<file path="config.mk">
export PLATFORM = asap7
export DESIGN_NAME = vga_timing_gen
export DESIGN_NICKNAME = d
export VERILOG_FILES = /design/src/rtl/vga_timing_gen.sv
export SDC_FILE = /design/constraint.sdc
export NUM_CORES = 1
export LEC_CHECK = 0
export BUFFER_PORTS_ARGS = -buffer_cell BUFx4_ASAP7_75t_R
export CELL_PAD_IN_SITES_DETAIL_PLACEMENT = 0
export CELL_PAD_IN_SITES_GLOBAL_PLACEMENT = 1
export CORE_UTILIZATION = 40
export CORNER = TC
export CTS_CLUSTER_DIAMETER = 50
export DETAILED_ROUTE_END_ITERATION = 16
export PLACE_DENSITY_LB_ADDON = 0.1
export SLEW_MARGIN = 20
export SYNTH_ARGS = -nofsm -noshare
export SYNTH_HDL_FRONTEND = slang
export SYNTH_SLANG_ARGS = --single-unit
</file>
<file path="constraint.sdc">
# times in ps, capacitances in fF
create_clock -name clk_100Mhz -period 280 [get_ports clk_100Mhz]
set_input_delay 42 -clock clk_100Mhz [delete_from_list [all_inputs] [get_ports clk_100Mhz]]
set_output_delay 42 -clock clk_100Mhz [all_outputs]
set_load 0.5 [all_outputs]
</file>
<file path="src/rtl/vga_timing_gen.sv">
// 640x480@60 pixel timing: divides the board clock into a pixel tick and
// produces h/v counters, active-low syncs, video window and line/frame strobes.
module vga_timing_gen #(
  parameter int CLK_DIV      = 4,
  parameter int H_ACTIVE     = 640,
  parameter int H_SYNC_START = 659,
  parameter int H_SYNC_END   = 755,
  parameter int H_TOTAL      = 800,
  parameter int V_ACTIVE     = 480,
  parameter int V_SYNC_START = 493,
  parameter int V_SYNC_END   = 494,
  parameter int V_TOTAL      = 525
) (
  input  logic       clk_100Mhz,
  input  logic       reset_n,
  input  logic       en,
  output logic       pix_tick,
  output logic [9:0] hcount,
  output logic [9:0] vcount,
  output logic       Hsync,
  output logic       Vsync,
  output logic       video_on,
  output logic       line_start,
  output logic       frame_start
);

  localparam int                DIV_W    = (CLK_DIV > 2) ? $clog2(CLK_DIV) : 1;
  localparam logic [DIV_W-1:0]  DIV_LAST = DIV_W'(CLK_DIV - 1);
  localparam logic [DIV_W-1:0]  DIV_ONE  = DIV_W'(1);
  localparam logic [9:0]        H_LAST   = 10'(H_TOTAL - 1);
  localparam logic [9:0]        V_LAST   = 10'(V_TOTAL - 1);
  localparam logic [9:0]        H_ACT    = 10'(H_ACTIVE);
  localparam logic [9:0]        V_ACT    = 10'(V_ACTIVE);
  localparam logic [9:0]        HS_LO    = 10'(H_SYNC_START);
  localparam logic [9:0]        HS_HI    = 10'(H_SYNC_END);
  localparam logic [9:0]        VS_LO    = 10'(V_SYNC_START);
  localparam logic [9:0]        VS_HI    = 10'(V_SYNC_END);

  logic [DIV_W-1:0] div_r;
  logic [DIV_W-1:0] div_nxt_s;
  logic             advance_s;
  logic [9:0]       h_nxt_s;
  logic [9:0]       v_nxt_s;
  logic             hsync_nxt_s;
  logic             vsync_nxt_s;
  logic             video_nxt_s;
  logic             line_nxt_s;
  logic             frame_nxt_s;

  // Sync is low across an inclusive window of counter values.
  function automatic logic sync_level(input logic [9:0] pos,
                                      input logic [9:0] lo,
                                      input logic [9:0] hi);
    return !((pos >= lo) && (pos <= hi));
  endfunction

  // Divider phase and raster position for the next edge.
  always_comb begin
    div_nxt_s = div_r;
    advance_s = 1'b0;
    h_nxt_s   = hcount;
    v_nxt_s   = vcount;
    if (en) begin
      if (div_r == DIV_LAST) begin
        div_nxt_s = {DIV_W{1'b0}};
        advance_s = 1'b1;
      end else begin
        div_nxt_s = div_r + DIV_ONE;
      end
    end else begin
      div_nxt_s = div_r;
    end
    if (advance_s) begin
      if (hcount == H_LAST) begin
        h_nxt_s = 10'd0;
        if (vcount == V_LAST) begin
          v_nxt_s = 10'd0;
        end else begin
          v_nxt_s = vcount + 10'd1;
        end
      end else begin
        h_nxt_s = hcount + 10'd1;
        v_nxt_s = vcount;
      end
    end else begin
      h_nxt_s = hcount;
      v_nxt_s = vcount;
    end
  end

  // Decode from the new position so syncs line up with the counters.
  always_comb begin
    hsync_nxt_s = Hsync;
    vsync_nxt_s = Vsync;
    video_nxt_s = video_on;
    if (advance_s) begin
      hsync_nxt_s = sync_level(h_nxt_s, HS_LO, HS_HI);
      vsync_nxt_s = sync_level(v_nxt_s, VS_LO, VS_HI);
      video_nxt_s = (h_nxt_s < H_ACT) && (v_nxt_s < V_ACT);
    end else begin
      hsync_nxt_s = Hsync;
      vsync_nxt_s = Vsync;
      video_nxt_s = video_on;
    end
    line_nxt_s  = advance_s && (h_nxt_s == 10'd0);
    frame_nxt_s = line_nxt_s && (v_nxt_s == 10'd0);
  end

  // State and output registers; reset parks at the last position of a frame.
  always_ff @(posedge clk_100Mhz or negedge reset_n) begin
    if (!reset_n) begin
      div_r       <= {DIV_W{1'b0}};
      hcount      <= H_LAST;
      vcount      <= V_LAST;
      Hsync       <= 1'b1;
      Vsync       <= 1'b1;
      video_on    <= 1'b0;
      pix_tick    <= 1'b0;
      line_start  <= 1'b0;
      frame_start <= 1'b0;
    end else begin
      div_r       <= div_nxt_s;
      hcount      <= h_nxt_s;
      vcount      <= v_nxt_s;
      Hsync       <= hsync_nxt_s;
      Vsync       <= vsync_nxt_s;
      video_on    <= video_nxt_s;
      pix_tick    <= advance_s;
      line_start  <= line_nxt_s;
      frame_start <= frame_nxt_s;
    end
  end

endmodule
</file>
Word-level counts from Yosys, hierarchy flattened
Index checks and enable logic that the tools add are counted.

Register bits after elaboration: 28. Word-level logic and storage cells: 38.

Add/sub/neg operators: 3. $lt $le $gt $ge: 6. Equal/unequal tests: 3. Mux-type cells: 8. Reductions and logical operators: 9.

Operator list (count): $mux W10 (5); $add A10 B1 Y10 const B (2); $eq A10 B10 Y1 const B (2); $logic_not A10 Y1 (2); $ge A10 B10 Y1 const B (1); $ge A10 B9 Y1 const B (1); $le A10 B10 Y1 const B (1); $le A10 B9 Y1 const B (1); $lt A10 B10 Y1 const B (1); $lt A10 B9 Y1 const B (1); $logic_and A1 B1 Y1 (5); $add A2 B1 Y2 const B (1); $eq A2 B2 Y1 const B (1); $logic_not A1 Y1 (2); $mux W1 (2); $mux W2 (1).

Depth between registers and ports, before layout
Gate-level depths: netlist of the first run.

Word-level depth: 7. Gate-level depth with buffers: 8. Depth with buffers taken out: 6.

Worst setup path before layout of the first run
OpenSTA, ideal clock, no wires.

Path kind: register -> register. Start point: reg hcount[3]. End point: reg frame_start. Setup time: 22.2 ps. Arrival: 296.9 ps. Setup slack: -39.1 ps. Stages on the path, launching flop included: 9. Path buffers: 2. Cell sequence: DFFASRHQNx1 -> OR4x1 -> OR5x1 -> BUFx6f -> BUFx3 -> NOR3x1 -> OAI22x1 -> AOI211x1 -> AND4x1.

Cells in the longest elaborated chain, start to end: 6. Elaborated cells on any way between the ends: 10.

RTL lines: from (decl) (RTL line 18) `output logic [9:0] hcount,`; from (signal assigned) (RTL line 123) `hcount <= h_nxt_s;`; $add A10 B1 Y10 or $eq A10 B10 Y1 (tied branches) (RTL line 82, 74); $mux W10 (RTL line 74) `if (hcount == H_LAST) begin`; $mux W10 (RTL line 73) `if (advance_s) begin`; $logic_not A10 Y1 (RTL line 105) `line_nxt_s = advance_s && (h_nxt_s == 10'd0);`; $logic_and A1 B1 Y1 (RTL line 105); $logic_and A1 B1 Y1 (*) (RTL line 106) `frame_nxt_s = line_nxt_s && (v_nxt_s == 10'd0);`; net frame_nxt_s (RTL line 48) `logic frame_nxt_s;`; to (signal assigned) (RTL line 130) `frame_start <= frame_nxt_s;`; to (decl) (RTL line 24) `output logic frame_start`.

The timed path passes the listed nets; every way through them passes the cells marked *. A chain may end at the register's enable or synchronous reset.

Worst setup path in the final report of the first run
Start point: reg hcount[1]. End point: reg Hsync.

Cells in the longest elaborated chain, start to end: 6. Elaborated cells on any way between the ends: 8.

RTL lines: $add A10 B1 Y10 or $eq A10 B10 Y1 (tied branches) (RTL line 82, 74); $mux W10 (RTL line 74); $mux W10 (*) (RTL line 73); $ge A10 B10 Y1 or $le A10 B10 Y1 (tied branches) (RTL line 54) `return !((pos >= lo) && (pos <= hi));`; $logic_and A1 B1 Y1 (*) (RTL line 54); $logic_not A1 Y1 (*) (RTL line 54); to (signal assigned) (RTL line 125) `Hsync <= hsync_nxt_s;`; to (decl) (RTL line 20) `output logic Hsync,`.

Every way passes the cells marked *; elsewhere a longest branch is shown, timed or not.

==> results of run 1 <==
==> final timing paths <==
kind	cells after the start	slack, ps	startpoint	endpoint
worst max-delay path	7	-32	hcount[1]	Hsync
worst min-delay path	2	7	reset_n	vcount[1]
worst max register to register	7	-32	hcount[1]	Hsync
worst min register to register	2	70	video_on	video_on
max in group asynchronous	2	221	reset_n	hcount[9]
min in group clk_100Mhz	3	31	en	div_r[0]
==> metrics by stage <==
stage               std cells  utilization [%]  total power (W)  worst slack (ps)
floorplan                 224                -         0.000297             -32.9
global placement          357             57.3         0.000390             -24.3
detailed placement        357             57.3         0.000391             -25.9
CTS                       364             58.4         0.000440             -29.8
global route              370             59.9         0.000465             -41.5
finish                    370             59.9         0.000448             -32.2
==> final cells by class <==
type                    instances  area (um2)
clock buffers                   3       0.219
clock inverters                 1      0.0729
fillers                       371        25.5
inverters                      35        1.53
multi-input cells             125        13.8
flip-flops and latches         28        10.6
well taps                      58        1.69
tie cells                      28        1.22
repair buffers                 92        8.85
==> routing by layer <==
layer	vias to the layer above	share of wire, %	routed length, um
M6	0	0	0
M3	101	51	308
M1	876	-	-
M5	0	2.8	17
M4	17	6.8	41
M7	-	0	0
M2	1247	39	239
==> state kept, by name, indices dropped and copies added, names as in the netlist <==
register / count
frame_start: 1
line_start: 1
vcount: 10
Vsync: 1
div_r: 2
hcount: 10
video_on: 1
pix_tick: 1
Hsync: 1
==> power by group through the flow <==
stage	sequential [W]	clock, W	combinational (W)
floorplan	0.000162	0	0.000135
global placement	0.000155	0	0.000235
detailed placement	0.000155	0	0.000236
CTS	0.000152	0.0000511	0.000237
global route	0.000154	0.0000536	0.000257
finish	0.000152	0.0000510	0.000245
==> timing repair <==
action	CTS	global route
gates cloned	0	1
setup buffers	2	5
resized for setup	2	8
pin swaps	9	7
setup endpoints to repair	7	11
endpoints found under the hold margin	16	0
hold buffers	1	0
==> kinds of logic (layout without fill, tap and decap cells) <==
kind of cell,count (synthesis),in the layout
simple gates,78,78
buf+inv,43,131
compound gates,38,38
flops,28,28
xor+xnor,9,9
other cells,1,28
==> worst max-delay path, delay by kind of cell, from the launching register on <==
family / cells / cell delay, ps
AO/OA/AOI/OAI: 2 / 52
flip-flops: 1 / 72
buffers and inverters: 1 / 26
AND/OR/NAND/NOR: 4 / 165
==> layout by cell type (no fill, tap or decap), types with 4 or more instances in the layout <==
master       Yosys  final
OA21x2          11     11
OA211x2          5      5
AND3x1           4      4
DFFASRHQNx1     28     28
TIEHIx1          1     28
BUFx6f           2      4
NOR2x1          13     12
AND4x1           6      6
AND2x2           9      9
AND5x1           8      7
OR2x2            9      9
XNOR2x2          8      8
INVx1           35     35
AOI21x1          6      6
BUFx2            5      4
OR3x1           12     12
OR4x1            7      7
NAND2x1          5      5
BUFx3            1     58
AOI211x1         4      4
AO21x1           6      6
BUFx4            0     28
==> reports/metrics.yaml, run 1 <==
run_status:
  outcome: "finished with violations"
  violations: "negative setup slack"
synthesis:
  yosysSeqAreaShare_pct: 40.1
  netlist-cell-type-count: 30
  async_reset_ff_share_pct: 100
  synth_comb_area_leader: "simple AND/OR/NAND/NOR gates"
  synth_top_area_share_pct: 40.1
  synthTopCellsByArea: "DFFASRHQNx1, INVx1, XNOR2x2"
  post-synth-top-count-cell: "INVx1"
  synth_compound_area_share_pct: 17.4
  synthSimpleGateAreaFrac_pct: 28.3
  synthAdderAreaFrac_pct: 0
  synth_xor_area_share_pct: 5.51
  yosys_register_bits: 28
  mappedNetlistArea_um2: 26.5
  yosys.area.top_type: "DFFASRHQNx1"
  synthTopCellsByCount: "INVx1, DFFASRHQNx1, NOR2x1, OR3x1, OA21x2"
  synth_flop_cell: "DFFASRHQNx1"
  syn_area_per_cell_um2: 0.134
  syn_inst: 197
  yosys_warnings: 1
pwr:
  seq_power_share_pct: 33.9
  p_leak_nw: 34.7
  power_frac_clock_pct: 11.4
  comb_power_share_pct: 54.7
  switching_power_w: 0.000164
  p_int_w: 0.000284
  swShare_pct: 36.5
  peakVddDrop_mv: 3.21
  p_per_area_nw_per_um2: 11800
clock_network:
  cts_made_buffers: 3
  cts_root_buf: "BUFx2"
  clock_latency_ps: 54
  cts_tree: "done"
  ctsLongestPathBuffers: 2
  cts_max_level: 1
  cts_sinks: 28
  clk_pin_slew_worst_paths_ps: 51
placement:
  placed_cell_area_um2: 36.3
  place_congestion: 0.562
  io_buffers: 28
  dp_hpwl_um: 483
hold_path:
  min-delay-path-class: "in2async"
sta:
  slew_headroom_pct: 74.3
  final.setup_skew_ps: 5.65
  setup-tns-final_ps: -166
  max_freq_mhz: 3200
  grt_setup_unrepaired: "true"
  layout_setup_ws_ps: -32.2
  hold_violations: 0
  tightest_slew_ps: 82.2
  post-route-min-period_ps: 312
  drv_slew: 0
  finalCritPeriodShare_pct: 112
  hold_ws_ps: 7.05
  finalSetupViolations: 11
floorplan:
  ios: 29
  core_um2: 63.4
  die_h_um: 10.1
  dieArea_um2: 103
  die_w_um: 10.1
  start_util_pct: 41.7
  num_rows: 29
drt:
  viasPerCell: 6.06
  drtAntennaViolNets: 0
  vias: 2241
  drc: 0
  finalWirelength_um: 606
  dr.pass1.iters: 2
  drt-wirelength-per-cell_um: 1.64
  drt_iter0_drc: 58
final_layout:
  nets: 316
  antenna_cells: 0
  area_delta_synth_final_pct: 43.5
  design_area_um2: 38.0
  drive_above_1_share_pct: 45.8
flow_run:
  drv_cap: 0
critical_path:
  critPathKind: "reg2reg"
  cpPeakStageDelay_ps: 72
  worst-path-max-fanout: 5
  cp.arrival_ps: 371
  critPathLaunchType: "register"
  endpoint_kind: "register"
  critPathRequiredTime_ps: 338
  path_cells: "OR4x1, OR5x1, BUFx6f, OA21x2, OR5x1, OA21x2, OR3x1"
  crit_path_top_delay_cell: "DFFASRHQNx1"
grt:
  use_m4_pct: 1.78
  grt_usage_pct: 7.46
  grtUsagem2_pct: 16.5
  grt_pass1_vias: 2097
  use_m3_pct: 15.8
  grt_pass1_wl_um: 962
  grt_remaining_overflow: 0
  grt_max_degree: 29
  busiest_layer: "M2"
(Power assumes the default switching activity.)
==> run 2, diff against run 1 <==
--- a/config.mk
+++ b/config.mk
@@ -12,6 +12,7 @@
 export CORNER = TC
 export CTS_CLUSTER_DIAMETER = 50
 export DETAILED_ROUTE_END_ITERATION = 16
+export GPL_TIMING_DRIVEN = 0
 export PLACE_DENSITY_LB_ADDON = 0.1
 export SLEW_MARGIN = 20
 export SYNTH_ARGS = -nofsm -noshare
==> run 2 against run 1 <==
Compared with the run above: largest cell class unchanged; critical endpoint is now Vsync; sequential cell count did not move; the run still ends with negative setup slack unresolved; hold slack improved by 1.0 ps; cell count decreased by 9.5%; largest power group unchanged; highest routed layer unchanged; clock power grew 17%; critical path depth unchanged; global-route usage down 0.36 points; combinational power shrank 11%.
==> reports/metrics.yaml, run 2 (synthesis results as in run 1) <==
run_status:
  outcome: "finished with violations"  # unchanged
  violations: "negative setup slack"  # unchanged
sta:
  drv_slew: 0  # unchanged
  layout_setup_ws_ps: -43.6  # was -32.2 ps
  slew_headroom_pct: 74.9  # was 74.3%
  hold_violations: 0  # unchanged
  final.setup_skew_ps: 5.81  # was 5.65 ps
  finalSetupViolations: 11  # unchanged
  post-route-min-period_ps: 324  # was 312 ps
  grt_setup_unrepaired: "true"  # unchanged
  max_freq_mhz: 3090  # was 3200 MHz
  finalCritPeriodShare_pct: 116  # was 112%
  tightest_slew_ps: 80.3  # was 82.2 ps
final_layout:
  antenna_cells: 0  # unchanged
  drive_above_1_share_pct: 41.2  # was 45.8%
  reg_top3: "hcount x10, vcount x10, div_r x2"  # unchanged
  area_delta_synth_final_pct: 33.8  # was 43.5%
  design_area_um2: 35.4  # was 38.0 um2
  filler_cell_count: 373  # was 371
  multi_input_area_um2: 14.3  # was 13.8 um2
  nets: 281  # was 316
  final_common_cell: "INVx1"  # was BUFx3
  final_cell_mix: "INVx1, DFFASRHQNx1, TIEHIx1, BUFx4, BUFx3"  # was BUFx3, INVx1, DFFASRHQNx1, TIEHIx1, BUFx4
  ff_latch_area_um2: 10.6  # unchanged
drt:
  dr.pass1.iters: 2  # unchanged
  finalWirelength_um: 590  # was 606 um
  drtAntennaViolNets: 0  # unchanged
  wl_m4_um: 46  # was 41 um
  drc: 0  # unchanged
  vias: 2162  # was 2,241
  wl_m2_um: 237  # was 239 um
  wl_m3_um: 288  # was 308 um
  viasPerCell: 6.45  # was 6.06
  drt_iter0_drc: 36  # was 58
  drt-wirelength-per-cell_um: 1.76  # was 1.64 um
critical_path:
  critPathKind: "reg2reg"  # unchanged
  timing.critical_path.buf_inv: 1  # unchanged
  endpoint_kind: "register"  # unchanged
  cp_top_family: "simple AND/OR/NAND/NOR gates"  # unchanged
  cp.arrival_ps: 382  # was 371 ps
  critPathRequiredTime_ps: 339  # was 338 ps
  cpPeakStageDelay_ps: 85  # was 72 ps
  path_cells: "OR4x1, OR5x1, BUFx6f, OR3x1, XNOR2x1, OR4x1, OA22x2"  # was OR4x1, OR5x1, BUFx6f, OA21x2, OR5x1, OA21x2, OR3x1
  critPathMostFrequentCell: "OR4x1"
  worst-path-max-fanout: 8  # was 5
  critPathLaunchType: "register"  # unchanged
  crit_path_top_delay_cell: "DFFASRHQNx1"  # unchanged
clock_network:
  cts_sinks: 28  # unchanged
  ctsLongestPathBuffers: 2  # unchanged
  cts_root_buf: "BUFx2"  # unchanged
  cts_tree: "done"  # unchanged
  cts_max_level: 1  # unchanged
  cts_made_buffers: 3  # unchanged
  clock_latency_ps: 53  # was 54 ps
  clk_pin_slew_worst_paths_ps: 49  # was 51 ps
floorplan:
  ios: 29  # unchanged
  die_w_um: 10.1  # unchanged
  core_um2: 63.4  # unchanged
  start_util_pct: 41.7  # unchanged
  num_rows: 29  # unchanged
  die_h_um: 10.1  # unchanged
  dieArea_um2: 103  # unchanged
placement:
  place_congestion: 0.562  # about the same
  dp_hpwl_um: 409  # was 483 um
  placed_cell_area_um2: 32.2  # was 36.3 um2
  io_buffers: 28  # unchanged
grt:
  grt_pass1_vias: 1930  # was 2,097
  grt_remaining_overflow: 0  # unchanged
  grt_max_degree: 29  # unchanged
  grt_pass1_wl_um: 913  # was 962 um
  grt_usage_pct: 7.10  # was 7.46%
pwr:
  p_total_w: 0.000434  # was 0.000448 W
  peakVddDrop_mv: 2.46  # was 3.21 mV
  p_leak_nw: 28.9  # was 34.7 nW
  p_per_area_nw_per_um2: 12300  # was 11,800 nW/um2
hold_path:
  min-delay-path-class: "in2async"  # unchanged
flow_run:
  drv_cap: 0  # unchanged
==> run 2: what timing repair did <==
action | CTS | global route
endpoints found under the hold margin | 16 | 0
setup buffers | 17 | 4
hold buffers | 1 | 0
pin swaps | 10 | 8
gates resized for setup | 7 | 6
endpoints found under the setup margin | 14 | 15
==> run 2: metrics by stage <==
stage / util [%] / TNS [ps] / hold slack (ps) / worst slack (ps) / cells
global route: 55.8 / -393 / 6.09 / -55.0 / 335
global placement: 50.8 / -312 / 60.3 / -58.3 / 310
detailed placement: 50.8 / -312 / 60.6 / -56.2 / 310
finish: 55.8 / -263 / 8.08 / -43.6 / 335
floorplan: - / -134 / 15.3 / -32.9 / 224
CTS: 54.6 / -237 / 8.96 / -40.7 / 332
==> run 2: cell type report <==
type                    count  share of cell area, %
plain buffers               8                   2.31
inverters                  35                   4.36
clock buffers               4                   1.11
repair buffers             49                   13.7
flip-flops and latches     28                   30.0
multi-input cells         125                   40.3
tie cells                  28                   3.46
well taps                  58                   4.78
==> run 2: power breakdown <==
part	switching (W)	leakage (nW)	internal [W]	total [W]
sequential	0.0000267	4.91	0.000130	0.000157
combinational	0.0000955	23.6	0.000121	0.000217
clock	0.0000368	0.443	0.0000232	0.0000599
total	0.000159	28.9	0.000275	0.000434
==> run 2: path summary, 6_finish.rpt <==
path | startpoint | end | slack, ps | cells past startpoint
max | hcount[1] | Vsync | -44 | 7
min | reset_n | vcount[0] | 8 | 2
max reg2reg | hcount[1] | Vsync | -44 | 7
min reg2reg | video_on | video_on | 69 | 2
max in group asynchronous | reset_n | hcount[9] | 222 | 2
min in group clk_100Mhz | en | div_r[0] | 18 | 2
==> run 2: per-layer routing <==
| metal | part of all wire (%) | GRT usage, % | vias to the layer above |
|---|---|---|---|
| M6 | 0 | 0 | 0 |
| M4 | 7.8 | 1.99 | 20 |
| M5 | 3.1 | 2.24 | 0 |
| M2 | 40 | 16.4 | 1208 |
| M3 | 49 | 13.9 | 129 |
| M7 | 0 | 0 | - |
| M1 | - | - | 805 |
==> run 3, diff against run 2 <==
--- a/config.mk
+++ b/config.mk
@@ -8,6 +8,7 @@
 export BUFFER_PORTS_ARGS = -buffer_cell BUFx4_ASAP7_75t_R
 export CELL_PAD_IN_SITES_DETAIL_PLACEMENT = 0
 export CELL_PAD_IN_SITES_GLOBAL_PLACEMENT = 1
+export CORE_ASPECT_RATIO = 2
 export CORE_UTILIZATION = 40
 export CORNER = TC
 export CTS_CLUSTER_DIAMETER = 50
==> run 3 against run 2 <==
Compared with the run above: the run still ends with negative setup slack unresolved; maximum frequency decreased by 2.1%; first-iteration DRC count increased by 53%; sequential cell count unchanged; setup slack got worse by 6.9 ps; wire length increased by 3.2%; via count decreased by 2.0%; utilization increased by 0.20 points; sequential power about the same; global-route usage increased by 0.17 points; sequential share of layout area decreased by 0.79 points; design area increased by 2.7%; die area increased by 1.9%; largest cell class unchanged.
==> reports/metrics.yaml, run 3 (synthesis results as in run 1) <==
floorplan:
  ios: 29  # unchanged
  num_rows: 42  # was 29
  die_h_um: 13.5  # was 10.1 um
  dieArea_um2: 105  # was 103 um2
  core_um2: 64.9  # was 63.4 um2
  die_w_um: 7.75  # was 10.1 um
  start_util_pct: 40.8  # was 41.7%
final_layout:
  area_delta_synth_final_pct: 37.5  # was 33.8%
  antenna_cells: 0  # unchanged
  filler_cell_count: 377  # was 373
  nets: 281  # unchanged
  reg_top3: "hcount x10, vcount x10, div_r x2"  # unchanged
  final_cell_mix: "INVx1, BUFx4, DFFASRHQNx1, TIEHIx1, BUFx3"  # was INVx1, DFFASRHQNx1, TIEHIx1, BUFx4, BUFx3
  design_area_um2: 36.4  # was 35.4 um2
  drive_above_1_share_pct: 41.5  # was 41.2%
  final_common_cell: "INVx1"  # unchanged
sta:
  hold_violations: 0  # unchanged
  max_freq_mhz: 3030  # was 3090 MHz
  post-route-min-period_ps: 330  # was 324 ps
  finalCritPeriodShare_pct: 118  # was 116%
  layout_setup_ws_ps: -50.5  # was -43.6 ps
  finalSetupViolations: 10  # was 11
  final.setup_skew_ps: 3.21  # was 5.81 ps
  slew_headroom_pct: 71.5  # was 74.9%
  tightest_slew_ps: 91.2  # was 80.3 ps
  drv_slew: 0  # unchanged
  grt_setup_unrepaired: "true"  # unchanged
clock_network:
  cts_root_buf: "BUFx4"  # was BUFx2
  ctsLongestPathBuffers: 2  # unchanged
  clk_pin_slew_worst_paths_ps: 30  # was 49 ps
  cts_sinks: 28  # unchanged
  clock_latency_ps: 57  # was 53 ps
  cts_made_buffers: 3  # unchanged
  cts_max_level: 1  # unchanged
  cts_tree: "done"  # unchanged
drt:
  wl_m4_um: 32  # was 46 um
  wl_m3_um: 358  # was 288 um
  drc: 0  # unchanged
  viasPerCell: 5.87  # was 6.45
  vias: 2119  # was 2,162
  drt_iter0_drc: 55  # was 36
  dr.pass1.iters: 2  # unchanged
  drtAntennaViolNets: 0  # unchanged
  finalWirelength_um: 609  # was 590 um
  drt-wirelength-per-cell_um: 1.69  # was 1.76 um
  wl_m2_um: 196  # was 237 um
critical_path:
  critPathRequiredTime_ps: 336  # was 339 ps
  rrSetupSlack_ps: -50  # was -44 ps
  critPathLaunchType: "register"  # unchanged
  cp.arrival_ps: 387  # was 382 ps
  r2r_cells: 7  # unchanged
  r2r_start: "hcount[1]"  # unchanged
  r2r-end: "Vsync"  # unchanged
  critPathKind: "reg2reg"  # unchanged
  endpoint_kind: "register"  # unchanged
  worst-path-max-fanout: 9  # was 8
grt:
  grt_pass1_vias: 1967  # was 1,930
  grt_remaining_overflow: 0  # unchanged
  grt_pass1_wl_um: 944  # was 913 um
  grt_usage_pct: 7.27  # was 7.10%
  grt_max_degree: 29  # unchanged
pwr:
  peakVddDrop_mv: 7.26  # was 2.46 mV
  p_per_area_nw_per_um2: 12300  # about the same
  p_total_w: 0.000449  # was 0.000434 W
  p_leak_nw: 28.5  # was 28.9 nW
placement:
  place_congestion: 0.502  # was 0.562
  placed_cell_area_um2: 33.0  # was 32.2 um2
  dp_hpwl_um: 442  # was 409 um
  io_buffers: 28  # unchanged
flow_run:
  drv_cap: 0  # unchanged
run_status:
  outcome: "finished with violations"  # unchanged
  violations: "negative setup slack"  # unchanged
hold_path:
  min-delay-path-class: "in2async"  # unchanged
[run 3: cell types whose count changed in the layout (fill, tap and decap cells not counted)]
| cell | before | now |
|---|---|---|
| AND5x2 | 3 | 4 |
| BUFx6f | 6 | 5 |
| OR4x2 | 1 | 0 |
| INVx1 | 34 | 33 |
| BUFx3 | 18 | 19 |
| OR4x1 | 6 | 7 |
| AND5x1 | 5 | 4 |
| INVx2 | 1 | 2 |
| BUFx4 | 28 | 31 |
| BUFx2 | 8 | 5 |
[run 3: where the power goes]
part	internal (W)	leakage, nW	total (W)	switching [W]
Combinational	0.000125	23.0	0.000224	0.0000987
Clock	0.0000316	0.597	0.0000691	0.0000375
Sequential	0.000131	4.91	0.000156	0.0000254
[run 3: worst max path at each step]
stage	slack, ps	start	cells past startpoint	to
floorplan	-33	hcount[2]	7	Hsync
CTS	-49	hcount[1]	7	Vsync
detailed placement	-62	hcount[9]	6	frame_start
global placement	-61	hcount[9]	6	frame_start
finish	-50	hcount[1]	7	Vsync
global route	-54	hcount[1]	7	Vsync
[run 3: final cells by class]
type                       count  area [um2]  area share [%]
inverter                      35        1.56            4.29
clock buffer                   4       0.481            1.32
multi-input combinational    125        14.4            39.7
timing repair buffer          49        4.80            13.2
buffer                         8       0.816            2.24
tie                           28        1.22            3.37
sequential                    28        10.6            29.2
tap                           84        2.45            6.73
[run 3: layer usage]
layer | part of all wire (%) | track usage, % | vias up
M1 | - | - | 807
M2 | 32 | 13.2 | 1196
M3 | 59 | 17.2 | 93
M4 | 5.3 | 1.50 | 21
M5 | 3.6 | 2.93 | 2
M6 | 0 | 0 | 0
M7 | 0 | 0 | -
[run 3: per-stage QoR]
| step | hold slack [ps] | std cells | setup TNS, ps | worst slack (ps) | util [%] |
|---|---|---|---|---|---|
| 2_1_floorplan | 15.3 | 224 | -134 | -32.9 | - |
| 3_5_place_dp | 59.9 | 336 | -311 | -62.5 | 50.8 |
| 3_3_place_gp | 60.0 | 336 | -311 | -60.6 | 50.8 |
| 5_1_grt | 5.19 | 361 | -334 | -54.5 | 56.0 |
| 4_1_cts | 8.94 | 353 | -271 | -49.2 | 53.6 |
| 6_report | 6.39 | 361 | -286 | -50.5 | 56.0 |
[run 3: worst max-delay path, stage by stage (launching register included)]
cell and delay, ps:
DFFASRHQNx1 81, OR4x1 44, OR5x1 47, BUFx6f 26, OR3x1 37, XNOR2x1 29
OR4x1 38, OA22x2 27
[run 3: timing repair]
item	CTS	global route
setup buffers	12	8
endpoints found under the setup margin	13	13
endpoints found under the hold margin	16	0
hold buffers	1	0
pin swaps	3	5
gates resized for setup	2	10
cloned	0	0
